--- src/rtl/irq_arbiter_pkg.sv ---
//==============================================================================
// Module      : irq_arbiter_pkg
// Description : Shared register offsets and field positions for irq_arbiter.
// Revision    : 1.0 - initial release
//==============================================================================
`default_nettype none
`timescale 1ns/1ps

package irq_arbiter_pkg;

   localparam logic [1:0] A_PEND = 2'd0;
   localparam logic [1:0] A_MASK = 2'd1;
   localparam logic [1:0] A_MODE = 2'd2;
   localparam logic [1:0] A_ISR  = 2'd3;

   localparam int              VEC_W    = 3;
   localparam logic [VEC_W-1:0] VEC_NONE = 3'd7;
   localparam int              ISR_LSB  = 8;

endpackage

`default_nettype wire

--- src/rtl/irq_arbiter_prio_enc.sv ---
//==============================================================================
// Module      : prio_enc
// Description : Highest-set-bit encoder with valid flag.
// Revision    : 1.0 - initial release
//==============================================================================
`default_nettype none
`timescale 1ns/1ps

module prio_enc #(
   parameter int N     = 6,
   parameter int IDX_W = 3
) (
   input  logic [N-1:0]     req,
   output logic [IDX_W-1:0] idx,
   output logic             valid
);

   // Ascending scan: the last hit is the highest set bit.
   always_comb begin
      idx   = '0;
      valid = 1'b0;
      for (int i = 0; i < N; i++) begin
         if (req[i]) begin
            idx   = IDX_W'(i);
            valid = 1'b1;
         end
      end
   end

endmodule

`default_nettype wire

--- src/rtl/irq_arbiter.sv ---
//==============================================================================
// Module      : irq_arbiter
// Description : Edge/level interrupt latch, mask and nesting arbiter for CP0 IP.
// Revision    : 1.0 - initial release
//==============================================================================
`default_nettype none
`timescale 1ns/1ps

module irq_arbiter
   import irq_arbiter_pkg::*;
#(
   parameter int N_SRC = 6
) (
   input  logic             clk,
   input  logic             reset,
   input  logic [N_SRC-1:0] src,
   input  logic             int_taken,
   input  logic [1:0]       addr,
   input  logic             we,
   input  logic [31:0]      wdata,
   output logic [31:0]      rdata,
   output logic [N_SRC-1:0] ip
);

   logic [N_SRC-1:0] r_pend;
   logic [N_SRC-1:0] r_mask;
   logic [N_SRC-1:0] r_mode;
   logic [N_SRC-1:0] r_isr;
   logic [N_SRC-1:0] r_src_prev;

   logic [VEC_W-1:0] w_isr_idx;
   logic             w_isr_valid;
   logic [VEC_W-1:0] w_win_idx;
   logic             w_win_valid;
   logic [VEC_W-1:0] w_vec;
   logic [N_SRC-1:0] w_eligible;
   logic [N_SRC-1:0] w_above;
   logic [N_SRC-1:0] w_ip;
   logic [N_SRC-1:0] w_take_oh;
   logic [N_SRC-1:0] w_eoi_oh;
   logic [N_SRC-1:0] w_w1c;
   logic [N_SRC-1:0] w_rise;
   logic [N_SRC-1:0] w_pend_next;
   logic             w_eoi;
   logic             w_unused_wdata;

   assign w_eligible = r_pend & r_mask;

   prio_enc #(.N(N_SRC), .IDX_W(VEC_W)) u_isr_enc (
      .req   (r_isr),
      .idx   (w_isr_idx),
      .valid (w_isr_valid)
   );

   // Only sources strictly above the highest in-service bit may interrupt.
   for (genvar i = 0; i < N_SRC; i++) begin : g_above
      localparam logic [VEC_W-1:0] c_idx = VEC_W'(i);
      assign w_above[i] = !w_isr_valid || (c_idx > w_isr_idx);
   end

   assign w_ip = w_eligible & w_above;
   assign ip   = w_ip;

   prio_enc #(.N(N_SRC), .IDX_W(VEC_W)) u_vec_enc (
      .req   (w_ip),
      .idx   (w_win_idx),
      .valid (w_win_valid)
   );

   assign w_vec = w_win_valid ? w_win_idx : VEC_NONE;

   assign w_eoi     = we && (addr == A_ISR);
   assign w_w1c     = (we && (addr == A_PEND)) ? wdata[N_SRC-1:0] : '0;
   assign w_take_oh = (int_taken && w_win_valid) ? (N_SRC'(1) << w_win_idx) : '0;
   assign w_eoi_oh  = (w_eoi && w_isr_valid) ? (N_SRC'(1) << w_isr_idx) : '0;
   assign w_rise    = src & ~r_src_prev;

   // Edge bits: new edge beats both W1C and auto-ack. Level bits track src.
   assign w_pend_next = (r_mode & (w_rise | (r_pend & ~w_w1c & ~w_take_oh)))
                      | (~r_mode & src);

   always_ff @(posedge clk) begin
      if (reset) begin
         r_pend     <= '0;
         r_mask     <= '0;
         r_mode     <= '0;
         r_isr      <= '0;
         r_src_prev <= '0;
      end else begin
         r_src_prev <= src;
         r_pend     <= w_pend_next;
         r_isr      <= (r_isr & ~w_eoi_oh) | w_take_oh;
         if (we && (addr == A_MASK)) r_mask <= wdata[N_SRC-1:0];
         if (we && (addr == A_MODE)) r_mode <= wdata[N_SRC-1:0];
      end
   end

   always_comb begin
      rdata = '0;
      case (addr)
         A_PEND: rdata[N_SRC-1:0] = r_pend;
         A_MASK: rdata[N_SRC-1:0] = r_mask;
         A_MODE: rdata[N_SRC-1:0] = r_mode;
         default: begin
            rdata[ISR_LSB +: N_SRC] = r_isr;
            rdata[VEC_W-1:0]        = w_vec;
         end
      endcase
   end

   assign w_unused_wdata = ^wdata[31:N_SRC];

endmodule

`default_nettype wire

--- config.mk ---
export PLATFORM = asap7
export DESIGN_NAME = irq_arbiter
export DESIGN_NICKNAME = d
export VERILOG_FILES = /design/src/rtl/irq_arbiter_pkg.sv /design/src/rtl/irq_arbiter_prio_enc.sv /design/src/rtl/irq_arbiter.sv
export SDC_FILE = /design/constraint.sdc
export NUM_CORES = 1
export LEC_CHECK = 0
export BUFFER_PORTS_ARGS = -buffer_cell BUFx2_ASAP7_75t_R
export CAP_MARGIN = 20
export CORE_UTILIZATION = 50
export CORNER = BC
export CTS_CLUSTER_DIAMETER = 8
export DETAILED_ROUTE_END_ITERATION = 10
export MAX_ROUTING_LAYER = M5
export PLACE_DENSITY = 0.82
export SLEW_MARGIN = 20
export SYNTH_ARGS = -nofsm -noshare
export SYNTH_HDL_FRONTEND = slang
export SYNTH_SLANG_ARGS = --single-unit
--- constraint.sdc ---
# times in ps, capacitances in fF
create_clock -name clk -period 480 [get_ports clk]
set_clock_uncertainty 20 [all_clocks]
set_input_delay 0 -clock clk [delete_from_list [all_inputs] [get_ports clk]]
set_output_delay 0 -clock clk [all_outputs]
set_load 0.5 [all_outputs]
==> metrics.md, run 1 <==
| Metric | Value |
|---|---|
| Cts bufs inserted | 5 |
| Most frequent cells in the layout | 108 x BUFx2, 30 x DFFHQNx1, 20 x TIELOx1 |
| DRC viols | 0 |
| Initial core utilization | 51.57% |
| Routed WL | 583 µm |
| Max Cap Viol | 0 |
| Post-route ant nets | 0 |
| Post-synthesis sequential area ratio | 33.90% |
| HP Class | primary input to flip-flop |
| First-pass GRT wire length | 962 µm |
| H-Tree Depth | 2 |
| RSZ-0062 raised after global routing | no |
| Die span in x | 9.184 µm |
| CP required | 460 ps |
| Final setup viols | 0 |
| DRT Pass-1 Iters | 4 |
| CTS tree | built |
| Flops & latches, synth | 30 |
| Critical Path AT | 243 ps |
| Fin crit share | 54.88% |
| CTS sink cnt | 30 |
| Vias/cell | 6.203 |
| Fin crit period | 263.4 ps |
| Post-DP HPWL | 384.7 µm |
| Critical Path End Type | output port |
| Critical path class | flip-flop to output port |
| Mapped cell area | 25.81 µm² |
| Final core occ | 67.69% |
| FFs w/ async S/R, synth | 0% |
| Fmax | 3.796 GHz |
| Vias | 2,264 |
| Fin Setup TNS | 0 ps |
| Cell Pwr Density | 6482 mW/mm² |
| GPL Wtd Cong | 0.5773 |
| Status | completed |
| Skew-Pair Late Insertion Delay | 38 ps |
| I/O Buffers | 35 |
| Total power | 219.6 µW |
| Final Hold Fails | 0 |
| Core area | 50.04 µm² |
| Vias in the first global route | 2,173 |
| Fill cells | 270 |
| Clk buf depth | 2 |
| Number of distinct library cells after synthesis | 29 |
| Pins over their slew limit | 0 |
| Drt wl/cell | 1.597 µm |
| Leakage | 20.18 nW |
| Startpoint types | flip-flop |
| CP Max Fanout | 8 |
| Avg Inst Size Synth | 0.1195 µm² |
| Slew HR | 73.26% |
| # rows | 26 |
| Yosys warns | 1 |
| Final cell count without fillers | 365 |
| Largest net degree at the start of global routing | 20 |
| Total global routing overflow | 0 |
| Diodes inserted | 0 |
| Area of the die | 84.35 µm² |
| Share of post-route cells with drive strength above 1 | 51.44% |
| Hold Slack | 0.8401 ps |
| Clk root buf | BUFx2 |
| Total GRT Usage | 11.45% |
| Die height | 9.184 µm |
| Synth Instances | 216 |
| Postcts setup bufs | 0 |
| Worst vdd ir | 1762 µV |
| Reg clk slew, reported paths | 23 ps |
| Inst Count DP | 290 |
| Fin nets | 356 |
| Top FF cell, synth | DFFHQNx1 |
| Most common cell after layout, fill and taps aside | BUFx2 |
| # IOs | 82 |
| Layout area overhead | 31.24% |
| Initial DRC count | 55 |
| Worst-margin pin slew | 85.57 ps |
## stage by stage
| stage | area, µm² | worst slack (ps) |
|---|---|---|
| after floorplan | 26.64 | 273.3 |
| after global placement | 28.20 | 261.2 |
| after detailed placement | 28.20 | 260.6 |
| after CTS | 33.80 | 219.8 |
| after global routing | 33.87 | 211.5 |
| final | 33.87 | 216.6 |
## metal layers
layer	vias to the layer above	track usage (%)	wire, µm
M1	896	-	-
M2	1169	19.03	214
M3	167	17.40	282
M4	32	2.538	58
M5	0	3.804	27
M6	0	-	0
M7	-	-	0
## path summary, 6_finish.rpt
kind | from | to | slack [ps] | depth (start not counted)
worst max register to register | r_isr[5] | r_pend[3] | 249 | 6
worst min register to register | r_isr[0] | r_isr[0] | 29 | 2
worst min-delay path | wdata[1] | r_mask[1] | 0.8 | 5
worst max-delay path | r_isr[5] | rdata[0] | 217 | 6
## cell type report
cell class | instances | area (µm²) | share of cell area (%)
multi-input combinational | 135 | 13.72 | 40.51
sequential | 30 | 8.748 | 25.83
timing repair buffer | 102 | 7.436 | 21.95
tap | 52 | 1.516 | 4.477
tie | 20 | 0.8748 | 2.583
clock buffer | 8 | 0.7873 | 2.325
inverter | 18 | 0.7873 | 2.325
## worst max-delay path, stage by stage, from the launching register on
cell      delay [ps]
DFFHQNx1          61
AND4x1            31
AND5x1            34
OR3x1             20
OA21x2            23
OA31x2            22
BUFx2             13
## registers in the layout, summed over array words and instances (netlist names)
register    count
r_pend          6
r_src_prev      6
r_isr           6
r_mode          6
r_mask          6
## synthesized netlist by cell type, types with 2 or more instances
master / number / area, µm²
DFFHQNx1: 30 / 8.748
BUFx2: 28 / 2.041
INVx1: 18 / 0.7873
NAND2x1: 16 / 1.400
OR3x1: 16 / 1.400
AND2x2: 14 / 1.225
NOR2x1: 12 / 1.050
OA211x2: 12 / 1.400
OA21x2: 12 / 1.225
AOI21x1: 10 / 1.166
AO21x1: 8 / 0.6998
AND3x1: 7 / 0.6124
OAI21x1: 4 / 0.4666
AND5x1: 3 / 0.3499
OAI22x1: 3 / 0.4374
OR5x1: 3 / 0.3499
AND3x2: 2 / 0.2041
AND4x2: 2 / 0.2333
AO21x2: 2 / 0.2041
BUFx3: 2 / 0.1750
BUFx6f: 2 / 0.2916
OA222x2: 2 / 0.3499
OR2x2: 2 / 0.1750
## cells by family after synthesis
family	share of synthesized area, %
DFF	33.90
other	0.1695
buffers and inverters	12.77
AOI/OAI and AO/OA	24.46
and+or+nand+nor	28.70
## power breakdown
part	internal (mW)	switching [mW]	leakage, nW
registers	0.0983	0.00435	4.86
logic	0.0269	0.0209	14.7
clock network	0.0356	0.0335	0.576
total	0.161	0.0587	20.2
## repair_timing
item                                   CTS  global route
resized for setup                        0             0
endpoints found under the hold margin   30             1
hold buffers                            66             1
Power figures use the tool's default switching activity.
==> run 2, diff against run 1 <==
--- a/config.mk
+++ b/config.mk
@@ -5,14 +5,15 @@
 export SDC_FILE = /design/constraint.sdc
 export NUM_CORES = 1
 export LEC_CHECK = 0
+export ABC_AREA = 1
 export BUFFER_PORTS_ARGS = -buffer_cell BUFx2_ASAP7_75t_R
 export CAP_MARGIN = 20
-export CORE_UTILIZATION = 50
+export CORE_UTILIZATION = 46
 export CORNER = BC
 export CTS_CLUSTER_DIAMETER = 8
 export DETAILED_ROUTE_END_ITERATION = 10
 export MAX_ROUTING_LAYER = M5
-export PLACE_DENSITY = 0.82
+export PLACE_DENSITY = 0.78
 export SLEW_MARGIN = 20
 export SYNTH_ARGS = -nofsm -noshare
 export SYNTH_HDL_FRONTEND = slang
==> constraint.sdc (replaced) <==
# times in ps, capacitances in fF
create_clock -name clk -period 230 [get_ports clk]
set_clock_uncertainty 20 [all_clocks]
set_input_delay 0 -clock clk [delete_from_list [all_inputs] [get_ports clk]]
set_output_delay 0 -clock clk [all_outputs]
set_load 0.5 [all_outputs]
==> run 2 against run 1 <==
Compared with the run above:
- the flow now finishes with violations (setup timing)
- sequential power is 100% higher
- utilization is 2.9 points lower
- clock-buffer cell count is 2 lower
- die area is 15% higher
==> metrics.md, run 2 <==
| Metric | Value |
|---|---|
| Reg clk slew, reported paths | 24 ps (about the same) |
| Leakage | 25.23 nW (+25%) |
| Fin crit share | 102.0% |
| Die span in x | 9.861 µm (+7.4%) |
| Failing checks | setup timing |
| Area of the die | 97.24 µm² (+15%) |
| H-Tree Depth | 2 (unchanged) |
| DRT Pass-1 Iters | 3 (-1) |
| I/O Buffers | 35 (unchanged) |
| Pins over their slew limit | 0 (unchanged) |
| Post-DP HPWL | 432.2 µm (+12%) |
| HP Class | primary input to flip-flop |
| Critical Path AT | 215 ps (-29 ps) |
| Initial DRC count | 46 (-16%) |
| Die height | 9.861 µm (+7.4%) |
| Layout area overhead | 34.92% |
| Total global routing overflow | 0 (unchanged) |
| Number of distinct library cells after synthesis | 27 (-6.9%) |
| Clk root buf | BUFx2 |
| Status | complete, but fails checks |
| Fin Setup TNS | -15.82 ps (-15.82 ps) |
| First-pass GRT wire length | 1009 µm (+4.9%) |
| Top cell type's share of synthesized area | 30.77% (-3.1 points) |
| Fin crit period | 234.7 ps |
| Yosys warns | 1 (unchanged) |
| Post-synthesis sequential area ratio | 30.77% (-3.1 points) |
| Vias/cell | 5.683 (-8.4%) |
| Mapped cell area | 28.43 µm² (+10%) |
| # rows | 28 (+7.7%) |
| Most frequent cells in the layout | 101 x BUFx2, 40 x INVx1, 29 x NAND2x1 |
| Vias in the first global route | 2,368 (+9.0%) |
| Fmax | 4.261 GHz |
| Core area | 59.19 µm² (+18%) |
| RSZ-0062 raised after global routing | yes |
| Worst vdd ir | 3030 µV (+72%) |
| Clk buf depth | 2 (unchanged) |
| Final setup viols | 4 (+4) |
| Diodes inserted | 0 (unchanged) |
| FFs w/ async S/R, synth | 0% (unchanged) |
| Vias | 2,387 (+5.4%) |
| Initial core utilization | 48.03% (-3.5 points) |
| Most common cell after layout, fill and taps aside | BUFx2 |
| Dominant cell type by area after synthesis | DFFHQNx1 |
| Worst-margin pin slew | 113.9 ps (+28.30 ps) |
| Setup WS pre-CTS | 11.44 ps (-249.2 ps) |
| Largest net degree at the start of global routing | 25 (+25%) |
| Top FF cell, synth | DFFHQNx1 |
| Worst path cell trace | NAND2x2 > NOR2x2 > NAND3x1 > NAND2x1 > OA21x2 > AOI21x1 > BUFx3 |
| Flops & latches, synth | 30 (unchanged) |
| Startpoint types | flip-flop |
| GPL Wtd Cong | 0.6055 (+4.9%) |
| # IOs | 82 (unchanged) |
| Synth Instances | 252 (+17%) |
| CTS sink cnt | 30 (unchanged) |
| Post-route ant nets | 0 (unchanged) |
| CP Max Fanout | 5 (-3) |
| Count leader, synth | INVx1 |
| Skew-Pair Late Insertion Delay | 38 ps (about the same) |
| Critical Path End Type | output port |
| Slowest stage delay, CP | 54 ps (-6 ps) |
| Slew HR | 64.42% (-8.8 points) |
| Share of post-route cells with drive strength above 1 | 48.35% (-3.1 points) |
| Largest cells by area after synthesis | DFFHQNx1 31%, NAND2x1 9.8%, BUFx2 6.9% |
| CP required | 210 ps (-250 ps) |
| Critical path class | flip-flop to output port |
| Synth top cells by count | 41 x INVx1, 32 x NAND2x1, 30 x DFFHQNx1 |
| Routed WL | 609 µm (+4.5%) |
| Total GRT Usage | 10.34% (-1.1 points) |
| Avg Inst Size Synth | 0.1128 µm² (-5.6%) |
| CTS tree | built |
| Cts bufs inserted | 5 (unchanged) |
| Final Hold Fails | 0 (unchanged) |
| Max Cap Viol | 0 (unchanged) |
| Fin nets | 407 (+14%) |
| DRC viols | 0 (unchanged) |
| Cell Pwr Density | 11,370 mW/mm² (+75%) |
| Slowest cell on the critical path | DFFHQNx2 |
| Drt wl/cell | 1.450 µm (-9.2%) |
| Setup ws final | -4.681 ps (-221.3 ps) |
## run 2: final timing paths
kind	from	end	slack, ps	cells past startpoint
min	src[2]	r_src_prev[2]	0.9	6
min reg2reg	r_src_prev[1]	r_pend[1]	20	2
max reg2reg	r_isr[5]	r_pend[0]	-2	12
max	r_isr[5]	rdata[1]	-5	7
## run 2: per-stage QoR
step / hold WS, ps / area (µm²) / power [mW] / cells / utilization (%)
3_5_place_dp: -5.149 / 31.59 / 0.2977 / 337 / 53.37
3_3_place_gp: -5.370 / 31.59 / 0.2969 / 337 / 53.37
6_report: 0.9072 / 38.36 / 0.4360 / 420 / 64.80
4_1_cts: 0.05230 / 37.79 / 0.4323 / 415 / 63.84
2_1_floorplan: -17.31 / 29.26 / 0.2868 / 271 / -
5_1_grt: 1.451 / 38.36 / 0.4465 / 420 / 64.80
## run 2: critical path, delay by kind of cell (launching register included)
| family | cells | cell delay [ps] |
|---|---|---|
| buffers and inverters | 1 | 13 |
| and+or+nand+nor | 4 | 72 |
| AOI/OAI and AO/OA | 2 | 34 |
| DFF | 1 | 54 |
## run 2: timing repair
action	4_1_cts	5_1_grt
pin swaps	6	4
setup endpoints to repair	3	6
hold buffers	64	0
gates resized for setup	9	3
endpoints found under the hold margin	30	0
setup buffers	6	5
## run 2: kinds of logic (layout without fill, tap and decap cells)
kind of cell	Yosys count	in the layout	synth area share, %
simple gates	87	87	30.72
flops	30	30	30.77
compound gates	60	60	23.54
buf+inv	74	167	14.82
other cells	1	20	0.1538
## run 2: power breakdown
group / internal [mW] / switching [mW] / leakage (nW)
registers: 0.205 / 0.00598 / 4.95
clock network: 0.0444 / 0.0745 / 0.402
logic: 0.0528 / 0.0533 / 19.9
total: 0.302 / 0.134 / 25.2
## run 2: metal layers
layer  vias up  track usage, %  wire length (µm)  share of wire, %
M7           -               -                 0                 0
M1         992               -                 -                 -
M2        1230           17.00               226                37
M6           0               -                 0                 0
M3         134           16.63               308                51
M5           0           2.559                21               3.4
M4          31           2.206                53               8.7
## run 2: final cells by class
| class | instances | area (µm²) |
|---|---|---|
| fill | 349 | 20.83 |
| multi-input combinational | 147 | 15.85 |
| sequential | 30 | 8.777 |
| timing repair buffer | 113 | 8.486 |
| inverter | 46 | 2.114 |
| tap | 56 | 1.633 |
| tie | 20 | 0.8748 |
| clock buffer | 6 | 0.4811 |
| clock inverter | 2 | 0.1458 |
==> run 3, diff against run 2 <==
--- a/config.mk
+++ b/config.mk
@@ -8,12 +8,12 @@
 export ABC_AREA = 1
 export BUFFER_PORTS_ARGS = -buffer_cell BUFx2_ASAP7_75t_R
 export CAP_MARGIN = 20
-export CORE_UTILIZATION = 46
+export CORE_UTILIZATION = 50
 export CORNER = BC
 export CTS_CLUSTER_DIAMETER = 8
 export DETAILED_ROUTE_END_ITERATION = 10
 export MAX_ROUTING_LAYER = M5
-export PLACE_DENSITY = 0.78
+export PLACE_DENSITY = 0.81
 export SLEW_MARGIN = 20
 export SYNTH_ARGS = -nofsm -noshare
 export SYNTH_HDL_FRONTEND = slang
==> constraint.sdc (replaced) <==
# times in ps, capacitances in fF
create_clock -name clk -period 250 [get_ports clk]
set_clock_uncertainty 20 [all_clocks]
set_input_delay 0 -clock clk [delete_from_list [all_inputs] [get_ports clk]]
set_output_delay 0 -clock clk [all_outputs]
set_load 0.5 [all_outputs]
==> run 3 against run 2 <==
Compared with the run above:
- the run now ends clean
- die area fell by 6.4%
- combinational power fell by 12%
- largest power group unchanged
- register-to-register slack improved by 25 ps
- clock power rose by 27%
- design area fell by 2.8%
==> metrics.md, run 3 (synthesis results as in run 2) <==
| Metric | Value |
|---|---|
| Die height | 9.540 µm (-3.3%) |
| Final setup viols | 0 (-4) |
| Share of post-route cells with drive strength above 1 | 44.63% (-3.7 points) |
| I/O Buffers | 35 (unchanged) |
| CTS tree | built |
| Routed WL | 564 µm (-7.4%) |
| Vias | 2,343 (-1.8%) |
| Skew-Pair Late Insertion Delay | 38 ps (about the same) |
| Total GRT Usage | 10.75% (+0.41 points) |
| Slowest stage delay, CP | 51 ps (-3 ps) |
| Fin crit period | 239.1 ps |
| Clk buf depth | 2 (unchanged) |
| Setup ws final | 10.92 ps (+15.60 ps) |
| Post-route ant nets | 0 (unchanged) |
| Final core occ | 68.16% (+3.4 points) |
| Crit path max-delay family | simple AND/OR/NAND/NOR gates |
| Diodes inserted | 0 (unchanged) |
| Fin crit share | 95.63% |
| Clk root buf | BUFx2 |
| WL M3 | 260 µm (-16%) |
| Setup WS pre-CTS | 33.50 ps (+22.06 ps) |
| Critical Path End Type | output port |
| Cell Pwr Density | 11,760 mW/mm² (+3.4%) |
| CP Max Fanout | 6 (+1) |
| Slew HR | 66.05% (+1.6 points) |
| Fmax | 4.183 GHz |
| Slowest cell on the critical path | DFFHQNx1 |
| Final Hold Fails | 0 (unchanged) |
| CTS sink cnt | 30 (unchanged) |
| Critical path class | flip-flop to output port |
| Initial DRC count | 29 (-37%) |
| Status | completed |
| Final cell count without fillers | 408 (-2.9%) |
| Worst vdd ir | 2883 µV (-4.9%) |
| Worst path cell trace | NAND2x1 > NOR2x2 > NAND3x1 > OAI21x1 > NAND2x1 > AOI21x1 > BUFx2 |
| Most common cell on crit path | NAND2x1 |
| Startpoint types | flip-flop |
| Hold Slack | 1.178 ps (+0.2709 ps) |
| # IOs | 82 (unchanged) |
| Core area | 54.72 µm² (-7.6%) |
| Most frequent cells in the layout | 105 x BUFx2, 41 x INVx1, 32 x NAND2x1 |
| Largest net degree at the start of global routing | 25 (unchanged) |
| Max Cap Viol | 0 (unchanged) |
| Most common cell after layout, fill and taps aside | BUFx2 |
| Drt wl/cell | 1.382 µm (-4.7%) |
| Vias/cell | 5.743 (+1.0%) |
| Vias in the first global route | 2,254 (-4.8%) |
| Fin Setup TNS | 0 ps (+15.82 ps) |
| Die span in x | 9.540 µm (-3.3%) |
| Reg clk slew, reported paths | 22 ps (-2 ps) |
| Area of the die | 91.01 µm² (-6.4%) |
| Layout area overhead | 31.18% |
| Pins over their slew limit | 0 (unchanged) |
| HP Class | primary input to flip-flop |
| CP required | 230 ps (+20 ps) |
| Cts bufs inserted | 5 (unchanged) |
| Inst Count DP | 333 (-1.2%) |
| DRC viols | 0 (unchanged) |
| Initial core utilization | 51.96% (+3.9 points) |
| Total global routing overflow | 0 (unchanged) |
| Wl on M2 | 211 µm (-6.6%) |
| Worst-margin pin slew | 108.7 ps (-5.218 ps) |
| Critical Path AT | 219 ps (+4 ps) |
| First-pass GRT wire length | 949 µm (-5.9%) |
| RSZ-0062 raised after global routing | no |
| H-Tree Depth | 2 (unchanged) |
| Post-DP HPWL | 420.4 µm (-2.7%) |
| # rows | 27 (-3.6%) |
| GPL Wtd Cong | 0.6036 (-0.31%) |
| WP buf/inv | 1 (unchanged) |
| Fin nets | 397 (-2.5%) |
| Leakage | 23.85 nW (-5.5%) |
| M4 wire length | 66 µm (+25%) |
| DRT Pass-1 Iters | 3 (unchanged) |
## run 3: changes by cell type in the layout (fill, tap and decap cells not counted), moves of 2 or more
cell	delta
BUFx12	+2
BUFx2	+4
BUFx3	-15
DFFHQNx1	+2
DFFHQNx2	-2
NAND2x1	+3
NAND2x2	-3
## run 3: cell type report
class                      count  area (µm²)
clock buffer                   7      0.8311
clock inverter                 1     0.07290
fill                         296       17.42
inverter                      46       2.100
multi-input combinational    147       15.48
sequential                    30       8.748
tap                           54       1.575
tie                           20      0.8748
timing repair buffer         103       7.611
## run 3: metal layers
metal | GRT usage (%) | part of all wire, %
M2 | 17.57 | 37
M6 | - | 0
M4 | 3.353 | 12
M7 | - | 0
M5 | 3.167 | 4.4
M3 | 16.16 | 46
## run 3: path summary, 6_finish.rpt
kind                                    start            end  slack, ps  cells after the start
worst max-delay path                 r_isr[3]       rdata[0]         11                      7
worst min-delay path                   src[1]  r_src_prev[1]          1                      6
worst max register to register       r_isr[5]       r_isr[0]         23                     11
worst min register to register  r_src_prev[4]      r_pend[4]         31                      2
## run 3: metrics by stage
stage                     power [mW]  area, µm²
after detailed placement      0.2733      31.36
after CTS                     0.4377      37.00
after global placement        0.2728      31.36
final                         0.4385      37.30
after global routing          0.4511      37.30
after floorplan               0.2639      29.26
## run 3: what timing repair did
item / in CTS / in global routing
resized for setup: 0 / 1
setup buffers: 0 / 2
endpoints found under the setup margin: 0 / 3
endpoints found under the hold margin: 30 / 0
hold buffers: 65 / 0
## run 3: power breakdown
| part | leakage [nW] | internal [mW] | total [mW] | switching [mW] |
|---|---|---|---|---|
| combinational | 18.3 | 0.0458 | 0.0933 | 0.0474 |
| sequential | 4.86 | 0.189 | 0.194 | 0.00544 |
| clock | 0.723 | 0.0828 | 0.151 | 0.0684 |
| total | 23.8 | 0.317 | 0.438 | 0.121 |
## run 3: worst reg2reg max path: stages (launching register included)
cell,delay [ps]
DFFHQNx1,48
BUFx3,19
NAND2x1,13
NAND2x1,17
NAND2x2,19
NAND2x2,12
NAND2x2,16
INVx3,9
AOI21x1,15
NAND2x1,9
AOI21x1,9
BUFx2,14
